### src/rtl/buffer_uart_tx.sv
// Drains words from the sample buffer and sends each one as DATA_WIDTH/8
// 8N1 UART frames, least-significant byte first.
module buffer_uart_tx #(
  parameter int DATA_WIDTH   = 32,
  parameter int CLKS_PER_BIT = 868,
  parameter int DIV_WIDTH    = 16
) (
  input  logic                  clk,
  input  logic                  rst,
  input  logic [DATA_WIDTH-1:0] data_in,
  input  logic                  data_in_valid,
  output logic                  data_in_read,
  output logic                  tx,
  output logic                  busy
);

  localparam int BYTES = DATA_WIDTH / 8;
  localparam int BW    = (BYTES > 1) ? $clog2(BYTES) : 1;
  localparam logic [DIV_WIDTH-1:0] BAUD_LAST = DIV_WIDTH'(CLKS_PER_BIT - 1);
  localparam logic [BW-1:0]        BYTE_LAST = BW'(BYTES - 1);

  typedef enum logic [1:0] {
    IDLE  = 2'd0,
    START = 2'd1,
    DATA  = 2'd2,
    STOP  = 2'd3
  } state_e;

  state_e                state_q, state_d;
  logic [DIV_WIDTH-1:0]  baud_q, baud_d;
  logic [2:0]            bit_q, bit_d;
  logic [BW-1:0]         byte_q, byte_d;
  logic [DATA_WIDTH-1:0] word_q, word_d;
  logic [DATA_WIDTH-1:0] word_sh_s;
  logic                  tx_q, tx_d;
  logic                  read_q, read_d;
  logic                  busy_q, busy_d;
  logic                  baud_end_s;

  // State register; the reset value forces the line idle-high immediately.
  always_ff @(posedge clk or negedge rst) begin
    if (!rst) begin
      state_q <= IDLE;
      baud_q  <= '0;
      bit_q   <= 3'd0;
      byte_q  <= '0;
      word_q  <= '0;
      tx_q    <= 1'b1;
      read_q  <= 1'b0;
      busy_q  <= 1'b0;
    end else begin
      state_q <= state_d;
      baud_q  <= baud_d;
      bit_q   <= bit_d;
      byte_q  <= byte_d;
      word_q  <= word_d;
      tx_q    <= tx_d;
      read_q  <= read_d;
      busy_q  <= busy_d;
    end
  end

  // Next-state logic; the word is latched only on the IDLE pop.
  always_comb begin
    state_d    = state_q;
    baud_d     = baud_q;
    bit_d      = bit_q;
    byte_d     = byte_q;
    word_d     = word_q;
    read_d     = 1'b0;
    baud_end_s = (baud_q == BAUD_LAST);
    case (state_q)
      IDLE: begin
        if (data_in_valid) begin
          word_d  = data_in;
          read_d  = 1'b1;
          baud_d  = '0;
          bit_d   = 3'd0;
          byte_d  = '0;
          state_d = START;
        end else begin
          state_d = IDLE;
        end
      end
      START: begin
        if (baud_end_s) begin
          baud_d  = '0;
          state_d = DATA;
        end else begin
          baud_d = baud_q + DIV_WIDTH'(1);
        end
      end
      DATA: begin
        if (baud_end_s) begin
          baud_d = '0;
          if (bit_q == 3'd7) begin
            state_d = STOP;
          end else begin
            bit_d = bit_q + 3'd1;
          end
        end else begin
          baud_d = baud_q + DIV_WIDTH'(1);
        end
      end
      STOP: begin
        if (baud_end_s) begin
          baud_d = '0;
          bit_d  = 3'd0;
          if (byte_q == BYTE_LAST) begin
            state_d = IDLE;
          end else begin
            byte_d  = byte_q + BW'(1);
            state_d = START;
          end
        end else begin
          baud_d = baud_q + DIV_WIDTH'(1);
        end
      end
      default: begin
        state_d = IDLE;
      end
    endcase
  end

  // Line value for the upcoming cycle, derived from the next state so tx is a flop.
  always_comb begin
    word_sh_s = word_d >> {byte_d, bit_d};
    busy_d    = (state_d != IDLE);
    case (state_d)
      START:   tx_d = 1'b0;
      DATA:    tx_d = word_sh_s[0];
      default: tx_d = 1'b1;
    endcase
  end

  assign tx           = tx_q;
  assign data_in_read = read_q;
  assign busy         = busy_q;

endmodule

### config.mk
export PLATFORM = ihp-sg13g2
export DESIGN_NAME = buffer_uart_tx
export DESIGN_NICKNAME = d
export VERILOG_FILES = /design/src/rtl/buffer_uart_tx.sv
export SDC_FILE = /design/constraint.sdc
export NUM_CORES = 1
export LEC_CHECK = 0
export BUFFER_PORTS_ARGS = -buffer_cell sg13g2_buf_2
export CORE_ASPECT_RATIO = 0.75
export CORE_MARGIN = 24
export CORE_UTILIZATION = 49
export CTS_CLUSTER_SIZE = 4
export DETAILED_ROUTE_END_ITERATION = 16
export PLACE_DENSITY = 0.71
export SYNTH_ARGS = -nofsm -noshare
export SYNTH_HDL_FRONTEND = slang
export SYNTH_SLANG_ARGS = --single-unit
### constraint.sdc
create_clock -name clk -period 1.6 [get_ports clk]
set_input_delay 0 -clock clk [delete_from_list [all_inputs] [get_ports clk]]
set_output_delay 0 -clock clk [all_outputs]
set_load 0.01 [all_outputs]
### ihp-sg13g2_excerpts/config.mk
# Some lines of ihp-sg13g2/config.mk
# A value set with ?= is a default, which the design's own settings replace.
export DONT_USE_CELLS += \
sg13g2_lgcp_1 \
sg13g2_sighold \
sg13g2_slgcp_1 \
sg13g2_dfrbp_2
export IO_PLACER_V ?= Metal2
export IO_PLACER_H ?= Metal3
export CORE_MARGIN ?= 17.5
export PLACE_DENSITY ?= 0.65
export MIN_ROUTING_LAYER    ?= Metal2
export MAX_ROUTING_LAYER    ?= Metal5
### ihp-sg13g2_excerpts/tech.lef
# Some lines of ihp-sg13g2/lef/sg13g2_tech.lef
LAYER Metal2
  TYPE ROUTING ;
  DIRECTION VERTICAL ;
  PITCH 0.48 ;
  WIDTH 0.20 ;
END Metal2
LAYER Metal3
  TYPE ROUTING ;
  DIRECTION HORIZONTAL ;
  PITCH 0.42 ;
  WIDTH 0.20 ;
END Metal3
LAYER Metal4
  TYPE ROUTING ;
  DIRECTION VERTICAL ;
  PITCH 0.48 ;
  WIDTH 0.20 ;
END Metal4
LAYER Metal5
  TYPE ROUTING ;
  DIRECTION HORIZONTAL ;
  PITCH 0.42 ;
  WIDTH 0.20 ;
END Metal5
# Some lines of ihp-sg13g2/lef/sg13g2_stdcell.lef
SITE CoreSite
  CLASS CORE ;
  SIZE 0.48 BY 3.78 ;
END CoreSite
### ihp-sg13g2_excerpts/setRC.tcl
# Some lines of ihp-sg13g2/setRC.tcl
# kohm/um and pF/um, for estimates until the routed wires are extracted.
set_layer_rc -layer Metal2 -resistance 2.53519E-03 -capacitance 1.69121E-04
set_layer_rc -layer Metal3 -resistance 1.54329E-03 -capacitance 1.82832E-04
set_layer_rc -layer Metal4 -resistance 6.31424E-04 -capacitance 1.66454E-04
set_layer_rc -layer Metal5 -resistance 6.84051E-04 -capacitance 8.57431E-05
set_wire_rc -signal -resistance 2.07259E-03 -capacitance 1.73072E-04
set_wire_rc -clock -resistance 2.48603E-03 -capacitance 1.44812E-04
### ihp-sg13g2_excerpts/cells.lib
/* Parts of the Liberty data used for synthesis and timing (excerpt, values as in the source). It
   holds, for a selection of cell families, the type with the most instances after synthesis. Some
   cells of the worst setup path after layout are included. Delay tables are given for some arcs of
   that path, cut to the rows and columns near its slews and loads. Of an arc's conditions, only
   those that set its delay on the path are kept. Other cells, attributes and tables are omitted. */
/* ihp-sg13g2/lib/sg13g2_stdcell_typ_1p20V_25C.lib */
library (sg13g2_stdcell_typ_1p20V_25C) {
  delay_model : table_lookup;
  capacitive_load_unit (1,pf);
  leakage_power_unit : "1pW";
  time_unit : "1ns";
  voltage_unit : "1V";
  nom_temperature : 25;
  nom_voltage : 1.2;
  operating_conditions (sg13g2_stdcell_typ_1p20V_25C) {
    process : 1;
    temperature : 25;
    voltage : 1.2;
  }
  lu_table_template (TIMING_DELAY_7x7ds1) {
    variable_1 : input_net_transition;
    variable_2 : total_output_net_capacitance;
  }
  cell (sg13g2_and4_2) {
    area : 16.3296;
    pin (X) {
      direction : "output";
      function : "(A*B*C*D)";
      max_capacitance : 0.6;
      timing () {
        related_pin : "C";
        timing_sense : positive_unate;
        timing_type : combinational;
        cell_rise (TIMING_DELAY_7x7ds1) {
          index_1 ("0.0966, 0.174, 0.3294");
          index_2 ("0.001, 0.0468, 0.078");
          values ( \
            "0.193103, 0.292539, 0.340481", \
            "0.216531, 0.317117, 0.364783", \
            "0.254728, 0.358528, 0.406767" \
          );
        }
      }
    }
    pin (A) {
      direction : "input";
      capacitance : 0.00237367;
      rise_capacitance : 0.00236495;
      fall_capacitance : 0.0023824;
    }
    pin (B) {
      direction : "input";
      capacitance : 0.00249258;
      rise_capacitance : 0.00253172;
      fall_capacitance : 0.00245345;
    }
    pin (C) {
      direction : "input";
      capacitance : 0.00249039;
      rise_capacitance : 0.00253879;
      fall_capacitance : 0.00244199;
    }
    pin (D) {
      direction : "input";
      capacitance : 0.0024971;
      rise_capacitance : 0.00255491;
      fall_capacitance : 0.00243929;
    }
  }
  cell (sg13g2_buf_8) {
    area : 23.5872;
    pin (X) {
      direction : "output";
      function : "A";
      max_capacitance : 2.4;
      timing () {
        related_pin : "A";
        timing_sense : positive_unate;
        timing_type : combinational;
        cell_rise (TIMING_DELAY_7x7ds1) {
          index_1 ("0.0186, 0.0966");
          index_2 ("0.001, 0.1872");
          values ( \
            "0.0558704, 0.128711", \
            "0.0936785, 0.167695" \
          );
        }
      }
    }
    pin (A) {
      direction : "input";
      capacitance : 0.00856578;
      rise_capacitance : 0.00870885;
      fall_capacitance : 0.00842272;
    }
  }
  cell (sg13g2_dfrbpq_1) {
    area : 48.9888;
    cell_leakage_power : 510.516;
    pin (Q) {
      direction : "output";
      function : "IQ";
      max_capacitance : 0.3;
    }
    pin (CLK) {
      direction : "input";
      capacitance : 0.00276968;
      rise_capacitance : 0.00296935;
      fall_capacitance : 0.00253673;
    }
    pin (D) {
      direction : "input";
      capacitance : 0.00141962;
      rise_capacitance : 0.00140953;
      fall_capacitance : 0.00142972;
    }
    pin (RESET_B) {
      direction : "input";
      capacitance : 0.00508666;
      rise_capacitance : 0.00509659;
      fall_capacitance : 0.00507838;
    }
    ff (IQ,IQN) {
      clear : "RESET_B'";
      clocked_on : "CLK";
      next_state : "D";
    }
  }
  cell (sg13g2_dfrbpq_2) {
    area : 50.8032;
    pin (Q) {
      direction : "output";
      function : "IQ";
      max_capacitance : 0.6;
      timing () {
        related_pin : "CLK";
        timing_sense : non_unate;
        timing_type : rising_edge;
        cell_fall (TIMING_DELAY_7x7ds1) {
          index_1 ("0.0186, 0.0966");
          index_2 ("0.001, 0.0468");
          values ( \
            "0.166796, 0.229169", \
            "0.204373, 0.266674" \
          );
        }
      }
    }
    pin (CLK) {
      direction : "input";
      capacitance : 0.00277906;
      rise_capacitance : 0.00297907;
      fall_capacitance : 0.00254571;
    }
    pin (D) {
      direction : "input";
      capacitance : 0.00142328;
      rise_capacitance : 0.00141333;
      fall_capacitance : 0.00143324;
    }
    pin (RESET_B) {
      direction : "input";
      capacitance : 0.00513072;
      rise_capacitance : 0.00514108;
      fall_capacitance : 0.00512209;
    }
    ff (IQ,IQN) {
      clear : "RESET_B'";
      clocked_on : "CLK";
      next_state : "D";
    }
  }
  cell (sg13g2_inv_2) {
    area : 7.2576;
    pin (Y) {
      direction : "output";
      function : "!(A)";
      max_capacitance : 0.6;
      timing () {
        related_pin : "A";
        timing_sense : negative_unate;
        timing_type : combinational;
        cell_rise (TIMING_DELAY_7x7ds1) {
          index_1 ("0.0966, 0.174");
          index_2 ("0.001, 0.0468, 0.078");
          values ( \
            "0.0336635, 0.126716, 0.171697", \
            "0.0413265, 0.160105, 0.210484" \
          );
        }
      }
    }
    pin (A) {
      direction : "input";
      capacitance : 0.00567488;
      rise_capacitance : 0.0057764;
      fall_capacitance : 0.00557335;
    }
  }
  cell (sg13g2_mux2_1) {
    area : 18.144;
    cell_leakage_power : 246.339;
    pin (X) {
      direction : "output";
      function : "(!S*A0)+(S*A1)";
      max_capacitance : 0.3;
    }
    pin (A0) {
      direction : "input";
      capacitance : 0.00278055;
      rise_capacitance : 0.00282301;
      fall_capacitance : 0.00273808;
    }
    pin (A1) {
      direction : "input";
      capacitance : 0.00288461;
      rise_capacitance : 0.0029269;
      fall_capacitance : 0.00284232;
    }
    pin (S) {
      direction : "input";
      capacitance : 0.00505031;
      rise_capacitance : 0.00509659;
      fall_capacitance : 0.00500403;
    }
  }
  cell (sg13g2_nand2_1) {
    area : 7.2576;
    cell_leakage_power : 81.2456;
    pin (Y) {
      direction : "output";
      function : "!(A*B)";
      max_capacitance : 0.3;
    }
    pin (A) {
      direction : "input";
      capacitance : 0.00288593;
      rise_capacitance : 0.00292764;
      fall_capacitance : 0.00284422;
    }
    pin (B) {
      direction : "input";
      capacitance : 0.00297812;
      rise_capacitance : 0.00309603;
      fall_capacitance : 0.0028602;
    }
  }
  cell (sg13g2_nor2_1) {
    area : 7.2576;
    cell_leakage_power : 82.9235;
    pin (Y) {
      direction : "output";
      function : "!(A+B)";
      max_capacitance : 0.3;
    }
    pin (A) {
      direction : "input";
      capacitance : 0.00304068;
      rise_capacitance : 0.00301218;
      fall_capacitance : 0.00306918;
    }
    pin (B) {
      direction : "input";
      capacitance : 0.00291906;
      rise_capacitance : 0.00299277;
      fall_capacitance : 0.00284534;
    }
  }
  cell (sg13g2_nor4_2) {
    area : 21.7728;
    pin (Y) {
      direction : "output";
      function : "!(A+B+C+D)";
      max_capacitance : 0.6;
      timing () {
        related_pin : "A";
        timing_sense : negative_unate;
        timing_type : combinational;
        cell_rise (TIMING_DELAY_7x7ds1) {
          index_1 ("0.0186, 0.0966");
          index_2 ("0.001, 0.0468, 0.078");
          values ( \
            "0.111204, 0.386114, 0.570494", \
            "0.13666, 0.41212, 0.597162" \
          );
        }
      }
    }
    pin (A) {
      direction : "input";
      capacitance : 0.00575888;
      rise_capacitance : 0.00569235;
      fall_capacitance : 0.0058254;
    }
    pin (B) {
      direction : "input";
      capacitance : 0.00571716;
      rise_capacitance : 0.00569981;
      fall_capacitance : 0.0057345;
    }
    pin (C) {
      direction : "input";
      capacitance : 0.00567206;
      rise_capacitance : 0.00570015;
      fall_capacitance : 0.00564397;
    }
    pin (D) {
      direction : "input";
      capacitance : 0.00553397;
      rise_capacitance : 0.00571868;
      fall_capacitance : 0.00534926;
    }
  }
  cell (sg13g2_o21ai_1) {
    area : 9.072;
    cell_leakage_power : 126.64;
    pin (Y) {
      direction : "output";
      function : "!((A1+A2)*B1)";
      max_capacitance : 0.3;
      timing () {
        related_pin : "B1";
        timing_sense : negative_unate;
        timing_type : combinational;
        when : "(!A1 * A2)";
        cell_fall (TIMING_DELAY_7x7ds1) {
          index_1 ("0.0966, 0.174");
          index_2 ("0.001, 0.0234, 0.039");
          values ( \
            "0.0513187, 0.164905, 0.230136", \
            "0.0623565, 0.198658, 0.268314" \
          );
        }
      }
    }
    pin (A1) {
      direction : "input";
      capacitance : 0.00337155;
      rise_capacitance : 0.00346418;
      fall_capacitance : 0.00327892;
    }
    pin (A2) {
      direction : "input";
      capacitance : 0.0033406;
      rise_capacitance : 0.00352754;
      fall_capacitance : 0.00315366;
    }
    pin (B1) {
      direction : "input";
      capacitance : 0.00320963;
      rise_capacitance : 0.00329962;
      fall_capacitance : 0.00311964;
    }
  }
  cell (sg13g2_or3_1) {
    area : 12.7008;
    pin (X) {
      direction : "output";
      function : "(A+B+C)";
      max_capacitance : 0.3;
      timing () {
        related_pin : "B";
        timing_sense : positive_unate;
        timing_type : combinational;
        cell_fall (TIMING_DELAY_7x7ds1) {
          index_1 ("0.0186, 0.0966, 0.174");
          index_2 ("0.001, 0.0234, 0.039");
          values ( \
            "0.128107, 0.203094, 0.240933", \
            "0.156272, 0.231527, 0.269774", \
            "0.177169, 0.254006, 0.292505" \
          );
        }
      }
    }
    pin (A) {
      direction : "input";
      capacitance : 0.00259423;
      rise_capacitance : 0.00260481;
      fall_capacitance : 0.00258366;
    }
    pin (B) {
      direction : "input";
      capacitance : 0.00252763;
      rise_capacitance : 0.00256438;
      fall_capacitance : 0.00249088;
    }
    pin (C) {
      direction : "input";
      capacitance : 0.00240308;
      rise_capacitance : 0.00249939;
      fall_capacitance : 0.00230678;
    }
  }
}
# Use of the excerpt's cells after synthesis
[synth_cells_by_type]
columns = ["cell", "count", "total_area_um2"]
rows = [
  ["dfrbpq_1", 58, 2841.4],
  ["mux2_1", 38, 689.5],
  ["o21ai_1", 25, 226.8],
  ["nand2_1", 22, 159.7],
  ["nor2_1", 18, 130.6],
  ["or3_1", 4, 50.8],
  ["inv_2", 3, 21.8],
  ["buf_8", 1, 23.6],
  ["nor4_2", 1, 21.8],
  ["types not in the excerpt (25)", 125, 1351.5],
  ["all cells", 295, 5517.4],
]

# Cell delays on the worst setup path of the routed design
# Extracted parasitics: loads include the wires, and delays are computed at the effective capacitance, not at the whole load.
[layout_launch]
path_kind = "reg-to-reg"
launch_clock_arrival_ns = 0.3285
[layout_path_arcs]
columns = ["cell", "arc", "edges", "input_wire_delay_ns", "in_slew_ns", "load_cap_pF", "cell_delay_ns"]
rows = [
  ["dfrbpq_2", "CLK -> Q", "rise -> fall", 0.0000, 0.0309, 0.0110, 0.1862],
  ["nor4_2", "A -> Y", "fall -> rise", 0.0001, 0.0303, 0.0078, 0.1555],
  ["and4_2", "C -> X", "rise -> rise", 0.0001, 0.1261, 0.0299, 0.2647],
  ["buf_2", "A -> X", "rise -> rise", 0.0003, 0.0946, 0.0074, 0.1025],
  ["a21oi_1", "A1 -> Y", "rise -> fall", 0.0000, 0.0298, 0.0066, 0.0676],
  ["or3_1", "B -> X", "fall -> fall", 0.0001, 0.0785, 0.0275, 0.2347],
  ["inv_2", "A -> Y", "fall -> rise", 0.0005, 0.1047, 0.0151, 0.0638],
  ["buf_8", "A -> X", "rise -> rise", 0.0002, 0.0511, 0.0384, 0.0860],
  ["nor2_1", "B -> Y", "rise -> fall", 0.0011, 0.0327, 0.0062, 0.0388],
  ["a221oi_1", "A2 -> Y", "fall -> rise", 0.0001, 0.0400, 0.0066, 0.1769],
  ["o21ai_1", "B1 -> Y", "rise -> fall", 0.0001, 0.1479, 0.0095, 0.1074],
  ["nand3b_1", "B -> Y", "fall -> rise", 0.0001, 0.0850, 0.0026, 0.0583],
]
[layout_path_end]
t_arrival_ns = 1.8737
required_time_ns = 1.8125
path_slack_ns = -0.0612

==> impl_metrics.toml <==
[logic_synthesis]
synth_cell_types = 34
synthCells = 295
avgSynthCellArea_um2 = 18.7
ys_ff_latch = 58
synth-simple-area-share_pct = 17.7
synth_comb_area_leader = "simple AND/OR/NAND/NOR gates"
syn_nets = 330
synth_area_um2 = 5520
synth_compound_area_share_pct = 10.5
synthMuxAreaShare_pct = 15.3
synth_seq_area_share_pct = 51.5
synthXorXnorAreaFrac_pct = 0.263
ys_warn_count = 1

[placed_design]
place_area_um2 = 6270
detailed_place_hpwl_um = 8440
gp_congestion = 0.514
dpl_worst_slack_ns = -0.0993
port-buffer-count = 37

[route]
drc_errors = 0
viasPerCell = 6.01
metal4_length_um = 399
dr.first_iter.drc_count = 192
routed-wl-metal3_um = 5590
num_vias = 2794
highest_layer = "Metal4"
wl_metal2_um = 5780
drtPass1Iterations = 4
wirelength_um = 11800
ant_nets = 0
wl_per_cell_um = 25.3

[floorplanning]
fp.dieH_um = 140
dieWidth_um = 171
core_um2 = 10600
start_util_pct = 51.8
fp-row-count = 23
tap_cells = 0
die-area_um2 = 23900
io_pins = 38

[finish]
fin_area_um2 = 7510
area_growth_pct = 36.0
fin_util_pct = 70.5
multi_input_area_um2 = 2500
drive_gt1_share_pct = 22.4
regArea_um2 = 2840
nNetsFinal = 487
antenna_cells = 0
n_fill_cell = 452

[setup_path]
arrival_ns = 1.87
critPathTopFamily = "simple AND/OR/NAND/NOR gates"
crit_chain = "nor4_2 -> and4_2 -> buf_2 -> a21oi_1 -> or3_1 -> inv_2 -> buf_8 -> nor2_1 -> a221oi_1 -> o21ai_1 -> nand3b_1"
slowest_delay_ns = 0.26
crit_required_ns = 1.81
cp_slowest_cell = "and4_2"
critical_path_class = "reg2reg"
r2r_slack_ns = -0.06
start_kind = "flop"
worst-path-buf-inv = 3
cp_max_fo = 7
end_kind = "flop"

[clock_tree]
cts_tree = "built"
cts_inserted_buffers = 17
cts-root-buf = "buf_4"
clock_latency_ns = 0.34
cts_buffer_depth = 2
htree_levels = 4
cts.sinks = 58
clk_pin_slew_ns = 0.03

[job]
cap_violations = 0

[global_routing]
grt_first_pass_wirelength_um = 18500
grt_pass1_vias = 3057
grt_overflow = 0
antenna_found_initial = 0
grt_max_degree = 17
grt_usage_pct = 6.88

[timing]
fin_crit_ns = 1.66
rsz0062_at_grt = "yes"
fin_ws_ns = -0.0612
worstMarginPinSlew_ns = 0.335
drv_fanout = 1
setup_viol = 1
period_share_pct = 104
finClkSkew_ns = 0.00794
max-slew-margin-rel_pct = 86.6
fmax_mhz = 602
finalMaxSlewViolations = 0
finalHoldViolCount = 0

[outcome]
violations = "max-fanout violations, negative setup slack"
outcome = "finished, violations left"

[power]
powerDensity_nw_per_um2 = 438
ir_worst_vdd_v = 0.00580
power_leakage_nw = 262
p_total_mw = 3.29

[worst_hold_path]
hp-class = "in2reg"
layout make-up:
type / count / share of cell area, %
Clock buffer: 26 / 6.09
Inverter: 20 / 1.60
Sequential cell: 58 / 37.9
Timing Repair Buffer: 150 / 20.6
Clock inverter: 6 / 0.435
Multi-Input combinational cell: 205 / 33.3
cell usage after synthesis:
master | number | area, um2
nor2_2 | 2 | 21.8
buf_4 | 5 | 72.6
and4_1 | 2 | 29.0
or3_1 | 4 | 50.8
inv_2 | 3 | 21.8
a21o_1 | 7 | 88.9
inv_1 | 17 | 92.5
buf_8 | 1 | 23.6
buf_2 | 3 | 27.2
a21oi_1 | 14 | 127
xnor2_1 | 1 | 14.5
or4_1 | 5 | 72.6
and3_1 | 1 | 12.7
nor4_2 | 1 | 21.8
mux2_2 | 4 | 79.8
nand2b_1 | 6 | 54.4
and2_1 | 5 | 45.4
a221oi_1 | 4 | 58.1
buf_1 | 3 | 21.8
nor2b_1 | 1 | 9.07
and3_2 | 2 | 25.4
o21ai_1 | 25 | 227
nand3b_1 | 3 | 38.1
mux2_1 | 38 | 689
nor2_1 | 18 | 131
dfrbpq_1 | 58 | 2840
mux4_1 | 2 | 76.2
nor4_1 | 6 | 65.3
nand3_1 | 7 | 63.5
nand2_1 | 22 | 160
a22oi_1 | 6 | 65.1
nand4_1 | 7 | 76.2
a21oi_2 | 1 | 14.5
nor3_1 | 11 | 99.8
power breakdown:
group,switching [mW],internal [mW],total [mW]
registers,0,1.91,1.91
logic,0.0362,0.0688,0.105
clock network,0.451,0.826,1.28
stage by stage:
step,setup TNS (ns),cells,hold slack (ns)
4_1_cts,0,457,0.0402
6_report,-0.0612,465,0.0425
2_1_floorplan,-0.00197,295,0.0970
5_1_grt,-0.206,465,0.0531
3_5_place_dp,-0.0993,386,0.205
3_3_place_gp,-0.0620,386,0.208
state kept, by name (all words and copies together), names as in the netlist:
name / count
word_q: 32
baud_q: 16
bit_q: 3
byte_q: 2
state_q: 2
busy: 1
data_in_read: 1
tx: 1
placed cells by master (no fill, tap or decap), drive strengths merged, types with 6 or more instances in the layout:
master / Yosys / routed
mux2: 42 / 42
buf: 12 / 143
a22oi: 6 / 6
dfrbpq: 58 / 58
nand4: 7 / 7
nand3: 7 / 7
nand2: 22 / 22
dlygate4sd3: 0 / 33
a21o: 7 / 7
o21ai: 25 / 25
nor3: 11 / 11
nor4: 7 / 7
a21oi: 15 / 15
inv: 20 / 26
nor2: 20 / 20
nand2b: 6 / 6
path summary, 6_finish.rpt:
path,start,to,cells after the start
min in group asynchronous,rst,word_q[12]$_DFF_PN0_,2
min reg2reg,word_q[0]$_DFF_PN0_,word_q[0]$_DFF_PN0_,1
max in group asynchronous,rst,word_q[2]$_DFF_PN0_,4
min,data_in_valid,byte_q[1]$_DFF_PN0_,4
max reg2reg,baud_q[3]$_DFFE_PN0P_,tx$_DFF_PN1_,11
max,baud_q[3]$_DFFE_PN0P_,tx$_DFF_PN1_,11
tightest hold or removal path, stage by stage:
cell,delay (ns)
buf_2,0.10
nand2_2,0.07
inv_2,0.09
a21oi_1,0.07
repair_timing:
action,CTS,global route
hold buffers,33,0
setup endpoints to repair,1,3
setup buffers,6,8
pin swaps,5,10
gates resized for setup,5,18
hold endpoints to repair,38,0
cells by family after synthesis:
family                 after synthesis
AO/OA/AOI/OAI                       57
XOR/XNOR                             1
buffers and inverters               32
flip-flops                          58
multiplexers                        44
AND/OR/NAND/NOR                    103
metal layers:
layer   global-route usage [%]  up-vias
Metal2                    15.4     1279
Metal4                   0.169        0
Metal5                       0        -
Metal1                       -     1439
Metal3                    12.2       76
(Power assumes the default switching activity.)
